File: src/rtl/instr_fetch_decode_pkg.sv
// Shared ISA definitions for the fetch/decode front end: opcodes, FSM states
// and the decoded-field record passed from the decoder to the output register.
package instr_fetch_decode_pkg;

  localparam logic [3:0] OP_HALT = 4'b0000;
  localparam logic [3:0] OP_LD   = 4'b0001;
  localparam logic [3:0] OP_ST   = 4'b0010;
  localparam logic [3:0] OP_PUSH = 4'b0100;
  localparam logic [3:0] OP_PULL = 4'b0101;
  localparam logic [3:0] OP_LDG  = 4'b1000;

  typedef enum logic [1:0] {
    IDLE,
    RUN,
    HALTED
  } state_t;

  typedef struct packed {
    logic [3:0] opcode;
    logic [3:0] rd;
    logic [3:0] ra;
    logic [7:0] imm;
    logic [3:0] pe;
    logic [1:0] sa_id;
  } dec_fields_t;

  // HALT is recognised here so that it never raises the illegal flag.
  function automatic logic opcode_recognised(input logic [3:0] op);
    return (op == OP_HALT) || (op == OP_LD) || (op == OP_ST) ||
           (op == OP_PUSH) || (op == OP_PULL) || (op == OP_LDG);
  endfunction

endpackage

File: src/rtl/instr_fetch_decode_if.sv
// Fetch-side bus: instruction memory read port plus the valid/ready decoded
// instruction channel towards the issue stage.
interface instr_fetch_decode_if #(
  parameter int PC_WIDTH   = 8,
  parameter int INST_WIDTH = 16
);

  logic [PC_WIDTH-1:0]   imem_addr;
  logic [INST_WIDTH-1:0] imem_instr;
  logic                  dec_valid;
  logic                  dec_ready;
  logic [3:0]            dec_opcode;
  logic [3:0]            dec_rd;
  logic [3:0]            dec_ra;
  logic [7:0]            dec_imm;
  logic [3:0]            dec_pe;
  logic [1:0]            dec_sa_id;
  logic [PC_WIDTH-1:0]   dec_pc;
  logic                  dec_illegal;

  modport master (
    output imem_addr,
    input  imem_instr,
    output dec_valid,
    input  dec_ready,
    output dec_opcode, dec_rd, dec_ra, dec_imm, dec_pe, dec_sa_id,
    output dec_pc, dec_illegal
  );

  modport slave (
    input  imem_addr,
    output imem_instr,
    input  dec_valid,
    output dec_ready,
    input  dec_opcode, dec_rd, dec_ra, dec_imm, dec_pe, dec_sa_id,
    input  dec_pc, dec_illegal
  );

endinterface

File: src/rtl/instr_field_decode.sv
// Combinational ISA field splitter: one 16-bit word in, per-opcode fields and
// an illegal-opcode flag out. Fields unused by an opcode are forced to zero.
module instr_field_decode
  import instr_fetch_decode_pkg::*;
(
  input  logic [15:0]  instr,
  output dec_fields_t  fields,
  output logic         illegal
);

  always_comb begin
    fields        = '0;
    fields.opcode = instr[15:12];
    fields.rd     = instr[11:8];
    case (instr[15:12])
      OP_LD, OP_ST: begin
        fields.ra  = instr[7:4];
        fields.imm = {4'b0000, instr[3:0]};
      end
      OP_LDG: begin
        fields.imm = instr[7:0];
      end
      OP_PUSH: begin
        fields.pe    = {1'b0, instr[7:5]};
        fields.sa_id = instr[4:3];
      end
      OP_PULL: begin
        fields.pe    = instr[7:4];
        fields.sa_id = instr[3:2];
      end
      default: begin
      end
    endcase
    illegal = !opcode_recognised(instr[15:12]);
  end

endmodule

File: src/rtl/instr_fetch_decode.sv
// Fetch/decode front end: PC, IDLE/RUN/HALTED FSM and the registered decode stage.
// Define FETCH_ILLEGAL_TRAP_EN to make illegal opcodes halt fetch like HALT.
module instr_fetch_decode
  import instr_fetch_decode_pkg::*;
#(
  parameter int PC_WIDTH   = 8,
  parameter int INST_WIDTH = 16
) (
  input  logic                  clk,
  input  logic                  rst,
  input  logic                  start,
  output logic                  halted,
  instr_fetch_decode_if.master  bus
);

`ifdef FETCH_ILLEGAL_TRAP_EN
  localparam bit TRAP_ILLEGAL = 1'b1;
`else
  localparam bit TRAP_ILLEGAL = 1'b0;
`endif

  state_t              state_q;
  logic [PC_WIDTH-1:0] pc_q;
  logic [PC_WIDTH-1:0] dec_pc_q;
  dec_fields_t         dec_q;
  logic                dec_valid_q;
  logic                dec_illegal_q;

  logic [INST_WIDTH-1:0] fetch_word;
  dec_fields_t           word_fields;
  logic                  word_illegal;
  logic                  stop_word;
  logic                  load;

  assign fetch_word = bus.imem_instr;

  instr_field_decode u_field_decode (
    .instr   (fetch_word[15:0]),
    .fields  (word_fields),
    .illegal (word_illegal)
  );

  assign stop_word = (word_fields.opcode == OP_HALT) || (TRAP_ILLEGAL && word_illegal);
  assign load      = !dec_valid_q || bus.dec_ready;

  // A stop word is consumed like any fetch (PC advances past it) but never presented;
  // the load condition guarantees no older instruction is still held at that point.
  always_ff @(posedge clk or posedge rst) begin
    if (rst) begin
      state_q       <= IDLE;
      pc_q          <= '0;
      dec_pc_q      <= '0;
      dec_q         <= '0;
      dec_valid_q   <= 1'b0;
      dec_illegal_q <= 1'b0;
      halted        <= 1'b0;
    end else begin
      case (state_q)
        IDLE: begin
          if (start) begin
            pc_q    <= '0;
            state_q <= RUN;
          end
        end
        RUN: begin
          if (load) begin
            pc_q          <= pc_q + PC_WIDTH'(2);
            dec_illegal_q <= word_illegal;
            if (stop_word) begin
              dec_valid_q <= 1'b0;
              halted      <= 1'b1;
              state_q     <= HALTED;
            end else begin
              dec_valid_q <= 1'b1;
              dec_q       <= word_fields;
              dec_pc_q    <= pc_q;
            end
          end
        end
        HALTED: begin
          if (start) begin
            halted        <= 1'b0;
            pc_q          <= '0;
            dec_valid_q   <= 1'b0;
            dec_illegal_q <= 1'b0;
            state_q       <= RUN;
          end else if (dec_valid_q && bus.dec_ready) begin
            dec_valid_q <= 1'b0;
          end
        end
        default: begin
          state_q <= IDLE;
        end
      endcase
    end
  end

  assign bus.imem_addr   = pc_q;
  assign bus.dec_valid   = dec_valid_q;
  assign bus.dec_opcode  = dec_q.opcode;
  assign bus.dec_rd      = dec_q.rd;
  assign bus.dec_ra      = dec_q.ra;
  assign bus.dec_imm     = dec_q.imm;
  assign bus.dec_pe      = dec_q.pe;
  assign bus.dec_sa_id   = dec_q.sa_id;
  assign bus.dec_pc      = dec_pc_q;
  assign bus.dec_illegal = dec_illegal_q;

endmodule

File: src/flat_wrapper.sv
// flat-port wrapper written by rule: the top's interface ports become plain ports
module instr_fetch_decode_flat import instr_fetch_decode_pkg::*;
#(
  parameter int PC_WIDTH   = 8,
  parameter int INST_WIDTH = 16
)
  (clk, rst, start, halted, bus_imem_addr, bus_imem_instr, bus_dec_valid, bus_dec_ready, bus_dec_opcode, bus_dec_rd, bus_dec_ra, bus_dec_imm, bus_dec_pe, bus_dec_sa_id, bus_dec_pc, bus_dec_illegal);
  instr_fetch_decode_if #(.PC_WIDTH(PC_WIDTH), .INST_WIDTH(INST_WIDTH)) bus_i ();
  input  logic clk;
  input  logic rst;
  input  logic start;
  output logic halted;
  output wire logic [$bits(bus_i.imem_addr)-1:0] bus_imem_addr;
  input wire logic [$bits(bus_i.imem_instr)-1:0] bus_imem_instr;
  output wire logic [$bits(bus_i.dec_valid)-1:0] bus_dec_valid;
  input wire logic [$bits(bus_i.dec_ready)-1:0] bus_dec_ready;
  output wire logic [$bits(bus_i.dec_opcode)-1:0] bus_dec_opcode;
  output wire logic [$bits(bus_i.dec_rd)-1:0] bus_dec_rd;
  output wire logic [$bits(bus_i.dec_ra)-1:0] bus_dec_ra;
  output wire logic [$bits(bus_i.dec_imm)-1:0] bus_dec_imm;
  output wire logic [$bits(bus_i.dec_pe)-1:0] bus_dec_pe;
  output wire logic [$bits(bus_i.dec_sa_id)-1:0] bus_dec_sa_id;
  output wire logic [$bits(bus_i.dec_pc)-1:0] bus_dec_pc;
  output wire logic [$bits(bus_i.dec_illegal)-1:0] bus_dec_illegal;
  assign bus_imem_addr = bus_i.imem_addr;
  assign bus_i.imem_instr = bus_imem_instr;
  assign bus_dec_valid = bus_i.dec_valid;
  assign bus_i.dec_ready = bus_dec_ready;
  assign bus_dec_opcode = bus_i.dec_opcode;
  assign bus_dec_rd = bus_i.dec_rd;
  assign bus_dec_ra = bus_i.dec_ra;
  assign bus_dec_imm = bus_i.dec_imm;
  assign bus_dec_pe = bus_i.dec_pe;
  assign bus_dec_sa_id = bus_i.dec_sa_id;
  assign bus_dec_pc = bus_i.dec_pc;
  assign bus_dec_illegal = bus_i.dec_illegal;
  instr_fetch_decode #(.PC_WIDTH(PC_WIDTH), .INST_WIDTH(INST_WIDTH)) u_core (.clk(clk), .rst(rst), .start(start), .halted(halted), .bus(bus_i));
endmodule
File: config.mk
export PLATFORM = asap7
export DESIGN_NAME = instr_fetch_decode_flat
export DESIGN_NICKNAME = d
export VERILOG_FILES = /design/src/rtl/instr_fetch_decode_pkg.sv /design/src/rtl/instr_fetch_decode_if.sv /design/src/rtl/instr_field_decode.sv /design/src/rtl/instr_fetch_decode.sv /design/src/flat_wrapper.sv
export SDC_FILE = /design/constraint.sdc
export NUM_CORES = 1
export LEC_CHECK = 0
export ABC_AREA = 1
export BUFFER_PORTS_ARGS = -buffer_cell BUFx2_ASAP7_75t_R
export CORE_UTILIZATION = 45
export CORNER = WC
export DETAILED_ROUTE_END_ITERATION = 8
export PLACE_DENSITY = 0.67
export SYNTH_ARGS = -nofsm -noshare
export SYNTH_HDL_FRONTEND = slang
export SYNTH_SLANG_ARGS = --single-unit
File: constraint.sdc
# times in ps, capacitances in fF
create_clock -name clk -period 595 [get_ports clk]
set_clock_uncertainty 15 [all_clocks]
set_input_delay 89.25 -clock clk [delete_from_list [all_inputs] [get_ports clk]]
set_output_delay 89.25 -clock clk [all_outputs]
set_load 0.5 [all_outputs]
==> results of run 1 <==
-- synth_stat cells, drive strengths merged --
cell       instances
NAND3              1
OA21               3
AND4              11
TIEHI              1
DFFASRHQN         45
AO21              16
BUF               10
NOR2              39
AO22               1
TIELO              1
NOR3               1
INV               61
NAND2             30
AOI21              4
AND3               2
AND2               6
OAI21             22
OAI22             10
-- cells by family after synthesis --
family	Yosys count	synth area share, %
simple gates	90	23.5
buf+inv	71	11.7
compound gates	56	17.5
flops	45	47.1
other cells	2	0.241
-- cell usage in the layout (no fill, tap or decap), types with 2 or more instances in the layout --
cell / instances
INVx3: 2
NOR2x2: 3
AO21x1: 16
OAI22x1: 10
DFFASRHQNx1: 45
AND4x1: 11
OA21x2: 3
AND2x2: 6
NOR2x1: 36
INVx2: 2
BUFx2: 72
AOI21x1: 4
OAI21x1: 22
NAND2x1: 27
TIELOx1: 2
AND3x1: 2
BUFx6f: 2
INVx1: 58
NAND2x2: 3
TIEHIx1: 45
-- power by group through the flow --
stage | clock, uW | combinational [uW] | sequential, uW
2_1_floorplan | 0 | 112 | 99.2
3_3_place_gp | 0 | 131 | 101
3_5_place_dp | 0 | 132 | 101
4_1_cts | 34.0 | 132 | 99.5
5_1_grt | 35.9 | 140 | 101
6_report | 33.0 | 131 | 99.3
-- final cells by class --
class / instances / area [um2] / area share [%]
flip-flops and latches: 45 / 17.1 / 38.4
multi-input cells: 146 / 14.9 / 33.4
well taps: 64 / 1.87 / 4.20
clock buffers: 5 / 0.365 / 0.820
repair buffers: 70 / 5.26 / 11.8
clock inverters: 3 / 0.262 / 0.590
inverters: 61 / 2.73 / 6.13
tie cells: 47 / 2.06 / 4.62
-- final timing paths --
check                                     start                       to  depth (start not counted)
setup / recovery              u_core.state_q[0]     u_core.bus.dec_pe[2]                          6
hold / removal                bus_imem_instr[1]    u_core.bus.dec_imm[1]                          3
setup reg to reg              u_core.state_q[0]     u_core.bus.dec_pe[2]                          6
hold reg to reg            u_core.bus.dec_ra[0]     u_core.bus.dec_ra[0]                          1
max in group asynchronous                   rst    u_core.bus.dec_imm[3]                          3
min in group asynchronous                   rst  u_core.bus.imem_addr[1]                          2
-- registers in the layout (all words and copies together) (netlist names) --
signal,flops
u_core.bus.dec_pc,7
u_core.bus.dec_sa_id,2
u_core.bus.dec_ra,4
u_core.bus.dec_illegal,1
u_core.bus.dec_rd,4
u_core.halted,1
u_core.state_q,2
u_core.bus.dec_pe,4
u_core.bus.dec_valid,1
u_core.bus.dec_imm,8
u_core.bus.dec_opcode,4
u_core.bus.imem_addr,7
-- worst register-to-register path, stage delays in order (launching register included) --
cell	delay, ps
DFFASRHQNx1	124
NOR2x2	53
NAND2x2	53
NOR2x2	76
INVx3	81
NAND2x1	35
OAI21x1	17
-- metal layers --
layer  track usage [%]  wire, um  vias to the layer above
M7                   0         0                        -
M6                   0         0                        0
M5                2.91        36                        0
M4                2.61        56                       42
M3                12.4       294                      158
M2                16.3       271                     1325
M1                   -         -                      988
-- per-stage QoR --
stage | worst slack (ps) | cell area (um2) | hold WS, ps | total power, uW
after global routing | 88.2 | 44.5 | 3.92 | 276
after floorplan | 209 | 38.2 | 64.4 | 211
after detailed placement | 115 | 43.5 | 69.0 | 233
after CTS | 109 | 44.2 | 3.14 | 266
final | 107 | 44.5 | 12.4 | 263
after global placement | 125 | 43.5 | 68.4 | 232
-- repair_timing --
action	4_1_cts	5_1_grt
hold endpoints to repair	1	4
hold buffers	1	4
resized for setup	0	0
==> impl_metrics.json, run 1 <==
{
  "status": "finished, final reports clean",
  "die_w_um": 11.0,
  "maxSlewHeadroom_pct": 38.1,
  "cp_slowest_cell": "DFFASRHQNx1",
  "nets": 396,
  "internal_power_uw": 147,
  "slew_viol_final": 0,
  "critPathRequiredTime_ps": 631,
  "dr.pass1.iters": 4,
  "start_util_pct": 47.1,
  "synth_top_area_cell": "DFFASRHQNx1",
  "grt_pass1_wl_mm": 1.10,
  "cts-root-buf": "BUFx2",
  "path_buf_inv": 1,
  "worstPathCellList": "NOR2x2 -> NAND2x2 -> NOR2x2 -> INVx3 -> NAND2x1 -> OAI21x1",
  "ios": 65,
  "hold_viol_final": 0,
  "cts_tree": "built",
  "grt.total_usage_pct": 6.93,
  "yosys.area.top_type_share_pct": 47.1,
  "viasPerCell": 5.70,
  "syn_area_um2": 36.2,
  "drtIter0Drc": 41,
  "wl_per_cell_um": 1.49,
  "path_common_cell": "NOR2x2",
  "fin_setup_tns_ps": 0,
  "cap_violations": 0,
  "switchingPower_uw": 116,
  "ant_nets": 0,
  "antennaDiodeCount": 0,
  "synth_cells": 264,
  "wl_um": 659,
  "fmax_ghz": 2.05,
  "clkLatencyLatePin_ps": 85,
  "grt.overflow.total": 0,
  "dp_cells": 428,
  "post-route-util_pct": 57.7,
  "pwr-share-comb_pct": 49.8,
  "post_cts.repair.setup_buffers": 0,
  "worst-slew-pin-transition_ps": 198,
  "drc": 0,
  "power.density_nw_per_um2": 5930,
  "drive_gt1_share_pct": 25.5,
  "cts.sinks": 45,
  "clockBufferDepth": 2,
  "vias": 2513,
  "hold_path_class": "in -> reg",
  "setup_viol": 0,
  "avgSynthCellArea_um2": 0.137,
  "die_h_um": 11.0,
  "syn_to_final_growth_pct": 22.7,
  "post-dp-hpwl_um": 522,
  "cpLargestDelayFamily": "simple AND/OR/NAND/NOR gates",
  "critPathCaptureType": "flop",
  "p_clk_share_pct": 12.5,
  "gp_congestion": 0.548,
  "row_count": 32,
  "ys_seq_area_share_pct": 47.1,
  "synth.distinct_cells": 24,
  "clk_pin_slew_ps": 70,
  "htree_levels": 2,
  "fin_crit_ps": 488,
  "cpPeakStageDelay_ps": 124,
  "cp_max_fo": 17,
  "ys_top_cells_by_area": "DFFASRHQNx1 47%, NOR2x1 8.7%, INVx1 7.1%, OAI21x1 7.1%, NAND2x1 6.5%",
  "timing.final.crit_share_pct": 82.0,
  "rsz0062_at_grt": "no",
  "grt_max_degree": 30,
  "final_cells": 441,
  "pwr-share-seq_pct": 37.7,
  "ys_ff_latch": 45,
  "ir_drop_mv": 1.59,
  "cp.arrival_ps": 524,
  "core_area_um2": 77.0,
  "portBuffers": 62,
  "fillers": 443,
  "cts_buffers": 5,
  "crit_type": "reg -> reg",
  "p_leak_uw": 0.431,
  "worst-r2r-setup-slack_ps": 107,
  "critPathLaunchType": "flop",
  "switching_share_pct": 44.2,
  "fp.dieArea_um2": 120,
  "yosysWarningCount": 1,
  "grt_pass1_vias": 2367
}
Note: power is estimated with default switching activity, not from simulation.
==> inputs of run 2 (changes only) <==
==> constraint.sdc (replaced) <==
# times in ps, capacitances in fF
create_clock -name clk -period 484 [get_ports clk]
set_clock_uncertainty 15 [all_clocks]
set_input_delay 72.6 -clock clk [delete_from_list [all_inputs] [get_ports clk]]
set_output_delay 72.6 -clock clk [all_outputs]
set_load 0.5 [all_outputs]
==> run 2 against run 1 <==
Against the previous run: setup slack lost 46 ps; global-route usage shrank 0.094 points; critical endpoint is now u_core.bus.dec_pc[1]; core utilization grew 1.1 points; critical path type unchanged; via count grew 1.2%.
==> impl_metrics.json, run 2 (synthesis results as in run 1) <==
{
  "die_h_um": 11.0,
  "fin_crit_ps": 423,
  "critPathLaunchType": "flop",
  "fp.dieArea_um2": 120,
  "core_area_um2": 77.0,
  "ant_nets": 0,
  "setup_viol": 0,
  "hold_viol_final": 0,
  "slew_viol_final": 0,
  "dr.pass1.iters": 2,
  "portBuffers": 62,
  "cts.sinks": 45,
  "cts_resized": 0,
  "cts-root-buf": "BUFx2",
  "htree_levels": 2,
  "grt_pass1_vias": 2432,
  "cts_tree": "built",
  "vias": 2543,
  "drtIter0Drc": 51,
  "syn_to_final_growth_pct": 25.0,
  "fin_setup_tns_ps": 0,
  "start_util_pct": 47.1,
  "clk_pin_slew_ps": 63,
  "wl_um": 649,
  "antennaDiodeCount": 0,
  "p_leak_uw": 0.443,
  "grt.total_usage_pct": 6.83,
  "path_common_cell": "NOR2x2",
  "timing.final.crit_share_pct": 87.4,
  "largest_reg_flops": 8,
  "cp_slowest_cell": "DFFASRHQNx1",
  "whs_path_depth": 2,
  "nets": 405,
  "critPathCaptureType": "flop",
  "cpLargestDelayFamily": "simple AND/OR/NAND/NOR gates",
  "cpPeakStageDelay_ps": 115,
  "power.density_nw_per_um2": 7360,
  "maxSlewHeadroom_pct": 53.6,
  "cap_violations": 0,
  "die_w_um": 11.0,
  "gp_congestion": 0.519,
  "hold_path_class": "in -> reg",
  "final_cell_area_um2": 45.3,
  "layout_commonest_cell": "BUFx2",
  "cp_max_fo": 20,
  "worstPathCellList": "INVx2 -> NOR2x2 -> NAND2x2 -> NOR2x2 -> BUFx3 -> NOR2x1 -> AO21x1",
  "cts_buffers": 5,
  "grt_max_degree": 24,
  "fmax_ghz": 2.36,
  "ir_drop_mv": 2.95,
  "row_count": 32,
  "wl_per_cell_um": 1.44,
  "status": "finished, final reports clean",
  "worst-slew-pin-transition_ps": 148,
  "clockBufferDepth": 2,
  "drc": 0,
  "grt.overflow.total": 0,
  "grt_pass1_wl_mm": 1.08,
  "post-dp-hpwl_um": 522,
  "clkLatencyLatePin_ps": 83,
  "rsz0062_at_grt": "no",
  "drive_gt1_share_pct": 27.2,
  "path_buf_inv": 2,
  "cp.arrival_ps": 466,
  "crit_type": "reg -> reg",
  "viasPerCell": 5.65,
  "critPathRequiredTime_ps": 527,
  "post_dp_cell_area_um2": 43.6,
  "path_depth": 7,
  "ios": 65,
  "reg2regPathDepth": 7,
  "mostFrequentLayoutCells": "82 x BUFx2, 58 x INVx1, 45 x DFFASRHQNx1, 45 x TIEHIx1, 36 x NOR2x1"
}
[run 2: power by group]
part	internal [uW]	switching (uW)	total (uW)
Combinational	65.1	95.6	161
Clock	23.4	26.6	50.0
Sequential	104	18.1	122
[run 2: metrics by stage]
stage                     instances  power, uW  utilization (%)  setup WS, ps  hold slack, ps
after floorplan                 309        260                -          97.6            47.8
after global placement          430        284             56.6          74.1            69.0
after detailed placement        430        286             56.6          71.2            69.8
after CTS                       448        336             58.6          63.5            2.07
after global routing            450        349             58.8          43.9            2.25
final                           450        333             58.8          60.8            7.17
[run 2: what timing repair did]
| item | CTS | global route |
|---|---|---|
| hold endpoints to repair | 12 | 2 |
| setup endpoints to repair | 0 | 0 |
| hold buffers | 10 | 2 |
| setup buffers | 0 | 0 |
[run 2: cell type report]
class / count / area (um2)
inverters: 61 / 2.73
tie cells: 47 / 2.06
flip-flops and latches: 45 / 17.1
multi-input cells: 146 / 14.9
clock buffers: 8 / 0.846
fillers: 453 / 31.7
repair buffers: 79 / 5.86
well taps: 64 / 1.87
[run 2: per-layer routing]
layer | wire (um) | up-vias | GRT usage (%)
M7 | 0 | - | 0
M1 | - | 1006 | -
M4 | 42 | 43 | 2.05
M5 | 37 | 0 | 3.16
M3 | 300 | 124 | 12.9
M6 | 0 | 0 | 0
M2 | 268 | 1370 | 15.5
[run 2: worst register-to-register path, stage delays in order, from the launching register on]
cell and delay, ps:
DFFASRHQNx1 115, INVx2 25, NOR2x2 34, NAND2x2 52, NOR2x2 38, BUFx3 62, NOR2x1 31, AO21x1 28
[run 2: path summary, 6_finish.rpt]
| kind | slack (ps) | end | startpoint |
|---|---|---|---|
| setup / recovery | 61 | u_core.bus.dec_pc[1] | u_core.state_q[1] |
| hold / removal | 7 | u_core.bus.dec_opcode[1] | bus_imem_instr[13] |
| setup reg to reg | 61 | u_core.bus.dec_pc[1] | u_core.state_q[1] |
| hold reg to reg | 66 | u_core.bus.dec_ra[0] | u_core.bus.dec_ra[0] |
| max in group asynchronous | 283 | u_core.bus.dec_imm[7] | rst |
| min in group asynchronous | 25 | u_core.state_q[0] | rst |
==> inputs of run 3 (changes only) <==
--- a/config.mk
+++ b/config.mk
@@ -13,4 +13,6 @@
 export PLACE_DENSITY = 0.67
 export SYNTH_ARGS = -nofsm -noshare
 export SYNTH_HDL_FRONTEND = slang
+export SYNTH_HIERARCHICAL = 1
+export SYNTH_MINIMUM_KEEP_SIZE = 0
 export SYNTH_SLANG_ARGS = --single-unit
==> run 3 against run 2 <==
Against the previous run: count of clock-buffer cells in the layout shrank 1; register-to-register slack worse by 6 ps; core utilization fell by 3.6 points; critical endpoint is now u_core/bus.dec_sa_id[1]; largest power group is now sequential cells; highest routed layer unchanged.
==> impl_metrics.json, run 3 <==
{
  "maxSlewHeadroom_pct": 50.9,
  "timing.final.crit_share_pct": 88.6,
  "cts.sinks": 45,
  "nets": 409,
  "p_leak_uw": 0.452,
  "cap_violations": 0,
  "synth_most_common_cell": "INVx1",
  "critPathRequiredTime_ps": 522,
  "synthFlopType": "DFFASRHQNx1",
  "die_w_um": 11.3,
  "hold_path.startpoint": "bus_imem_instr[14]",
  "critPathCaptureType": "flop",
  "grt_pass1_vias": 2474,
  "synthArstFlopShare_pct": 100,
  "ant_nets": 0,
  "fin_crit_ps": 429,
  "clockBufferDepth": 2,
  "portBuffers": 62,
  "hold_path_class": "in -> reg",
  "fmax_ghz": 2.33,
  "ys_seq_area_share_pct": 44.0,
  "post_cts.repair.setup_buffers": 0,
  "r2r_start": "u_core/state_q[0]",
  "synth_top_area_cell": "DFFASRHQNx1",
  "drive_gt1_share_pct": 27.0,
  "cp_max_fo": 20,
  "mostFrequentLayoutCells": "75 x BUFx2, 59 x INVx1, 45 x NAND2x1, 45 x DFFASRHQNx1, 45 x TIEHIx1",
  "power.density_nw_per_um2": 4900,
  "ir_drop_mv": 1.18,
  "grt_max_degree": 24,
  "slew_viol_final": 0,
  "yosysWarningCount": 34,
  "row_count": 34,
  "whs_path_depth": 3,
  "holdWs_ps": 10.6,
  "drtIter0Drc": 61,
  "synth_common_cells": "60 x INVx1, 45 x DFFASRHQNx1, 45 x NAND2x1, 38 x OAI21x1, 19 x NOR2x1",
  "fin_setup_tns_ps": 0,
  "largest_reg_flops": 8,
  "setup_viol": 0,
  "synth_cells": 282,
  "status": "finished, final reports clean",
  "syn_to_final_growth_pct": 20.7,
  "die_h_um": 11.3,
  "cts_resized": 0,
  "start_util_pct": 45.7,
  "drc": 0,
  "fillers": 510,
  "regArea_um2": 17.1,
  "vias": 2556,
  "gp_congestion": 0.547,
  "dp_cells": 444,
  "clk_pin_slew_ps": 60,
  "grt.total_usage_pct": 6.45,
  "syn_area_um2": 38.8,
  "final_cells": 457,
  "core_area_um2": 84.8,
  "post-dp-hpwl_um": 505,
  "wl_um": 634,
  "htree_levels": 2,
  "cts_buffers": 5,
  "cts_tree": "built",
  "dr.pass1.iters": 2,
  "worst-slew-pin-transition_ps": 157,
  "viasPerCell": 5.59,
  "wl_per_cell_um": 1.39,
  "ys_ff_latch": 45,
  "grt_pass1_wl_mm": 1.05,
  "rsz0062_at_grt": "no",
  "yosys.area.top_type_share_pct": 44.0,
  "fp.dieArea_um2": 127,
  "worstHoldEndpoint": "u_core/bus.dec_opcode[2]",
  "cp.arrival_ps": 466,
  "reg2regPathDepth": 8,
  "clkLatencyLatePin_ps": 82,
  "synth.distinct_cells": 27,
  "final_cell_area_um2": 46.8,
  "avgSynthCellArea_um2": 0.137,
  "post_dp_cell_area_um2": 45.8,
  "critPathLaunchType": "flop",
  "cts-root-buf": "BUFx2",
  "layout_commonest_cell": "BUFx2",
  "ys_top_cells_by_area": "DFFASRHQNx1 44%, OAI21x1 11%, NAND2x1 10%, INVx1 6.8%, NOR2x1 4.3%",
  "grt.overflow.total": 0,
  "r2r-end": "u_core/bus.dec_sa_id[1]",
  "worst-r2r-setup-slack_ps": 55,
  "ios": 65,
  "hold_viol_final": 0,
  "crit_type": "reg -> reg",
  "antennaDiodeCount": 0,
  "multi_input_area_um2": 16.7
}
[run 3: changes by cell type after synthesis, sizes merged, moves of 5 or more]
cell   delta
AND4     -11
AO21     -12
AOI21     +5
BUF       +8
NAND2    +24
NAND3    +10
NOR2     -16
OAI21    +16
OAI22    -10
[run 3: final cells by class]
| type | count | area share (%) |
|---|---|---|
| clock buffer | 7 | 1.31 |
| inverter | 64 | 6.17 |
| multi-input combinational | 153 | 35.8 |
| sequential | 45 | 36.4 |
| tap | 68 | 4.24 |
| tie | 47 | 4.39 |
| timing repair buffer | 73 | 11.7 |
[run 3: report_power, final]
part	internal [uW]	leakage, uW	switching, uW
logic	37.5	0.346	49.0
clock network	15.3	0.00896	26.0
registers	87.7	0.0966	13.3
total	141	0.452	88.3
[run 3: worst max-delay path, cell delays in order, from the launching register on]
cell,delay (ps)
DFFASRHQNx1,115
INVx2,30
NAND2x2,26
NOR2x2,30
INVx3,21
NOR2x2,33
BUFx5,73
NAND2x1,31
OAI21x1,16
[run 3: kinds of logic (layout without fill, tap and decap cells)]
logic type | count (synthesis) | after routing | synth area share [%]
fa+ha+maj | 1 | 1 | 0.338
compound gates | 55 | 55 | 16.4
flops | 45 | 45 | 44.0
buf+inv | 82 | 144 | 12.6
simple gates | 96 | 96 | 26.0
other cells | 2 | 47 | 0.226
xor+xnor | 1 | 1 | 0.414
[run 3: metal layers]
| layer | track usage [%] | wire [um] | up-vias |
|---|---|---|---|
| M2 | 13.9 | 238 | 1388 |
| M1 | - | - | 1001 |
| M6 | 0 | 0 | 0 |
| M4 | 2.81 | 57 | 40 |
| M7 | 0 | 0 | - |
| M3 | 12.5 | 301 | 127 |
| M5 | 2.58 | 36 | 0 |
[run 3: worst max-delay path by stage]
stage                            from                 endpoint  slack, ps  depth (start not counted)
floorplan           u_core/state_q[1]    u_core/bus.dec_imm[0]        117                          7
CTS                 u_core/state_q[0]  u_core/bus.dec_sa_id[1]         61                          8
global placement    u_core/state_q[0]    u_core/bus.dec_imm[3]         78                          8
detailed placement  u_core/state_q[0]  u_core/bus.dec_sa_id[1]         70                          8
finish              u_core/state_q[0]  u_core/bus.dec_sa_id[1]         55                          8
global route        u_core/state_q[0]  u_core/bus.dec_sa_id[1]         43                          8
[run 3: timing repair]
item	in CTS	in global routing
setup endpoints to repair	0	0
hold buffers	4	2
endpoints found under the hold margin	4	4
[run 3: through the flow]
stage	setup slack [ps]	power, uW	utilization, %
floorplan	117	167	-
global placement	78.2	190	54.0
detailed placement	70.5	191	54.0
CTS	60.6	232	55.0
global route	43.3	240	55.2
finish	55.3	229	55.2
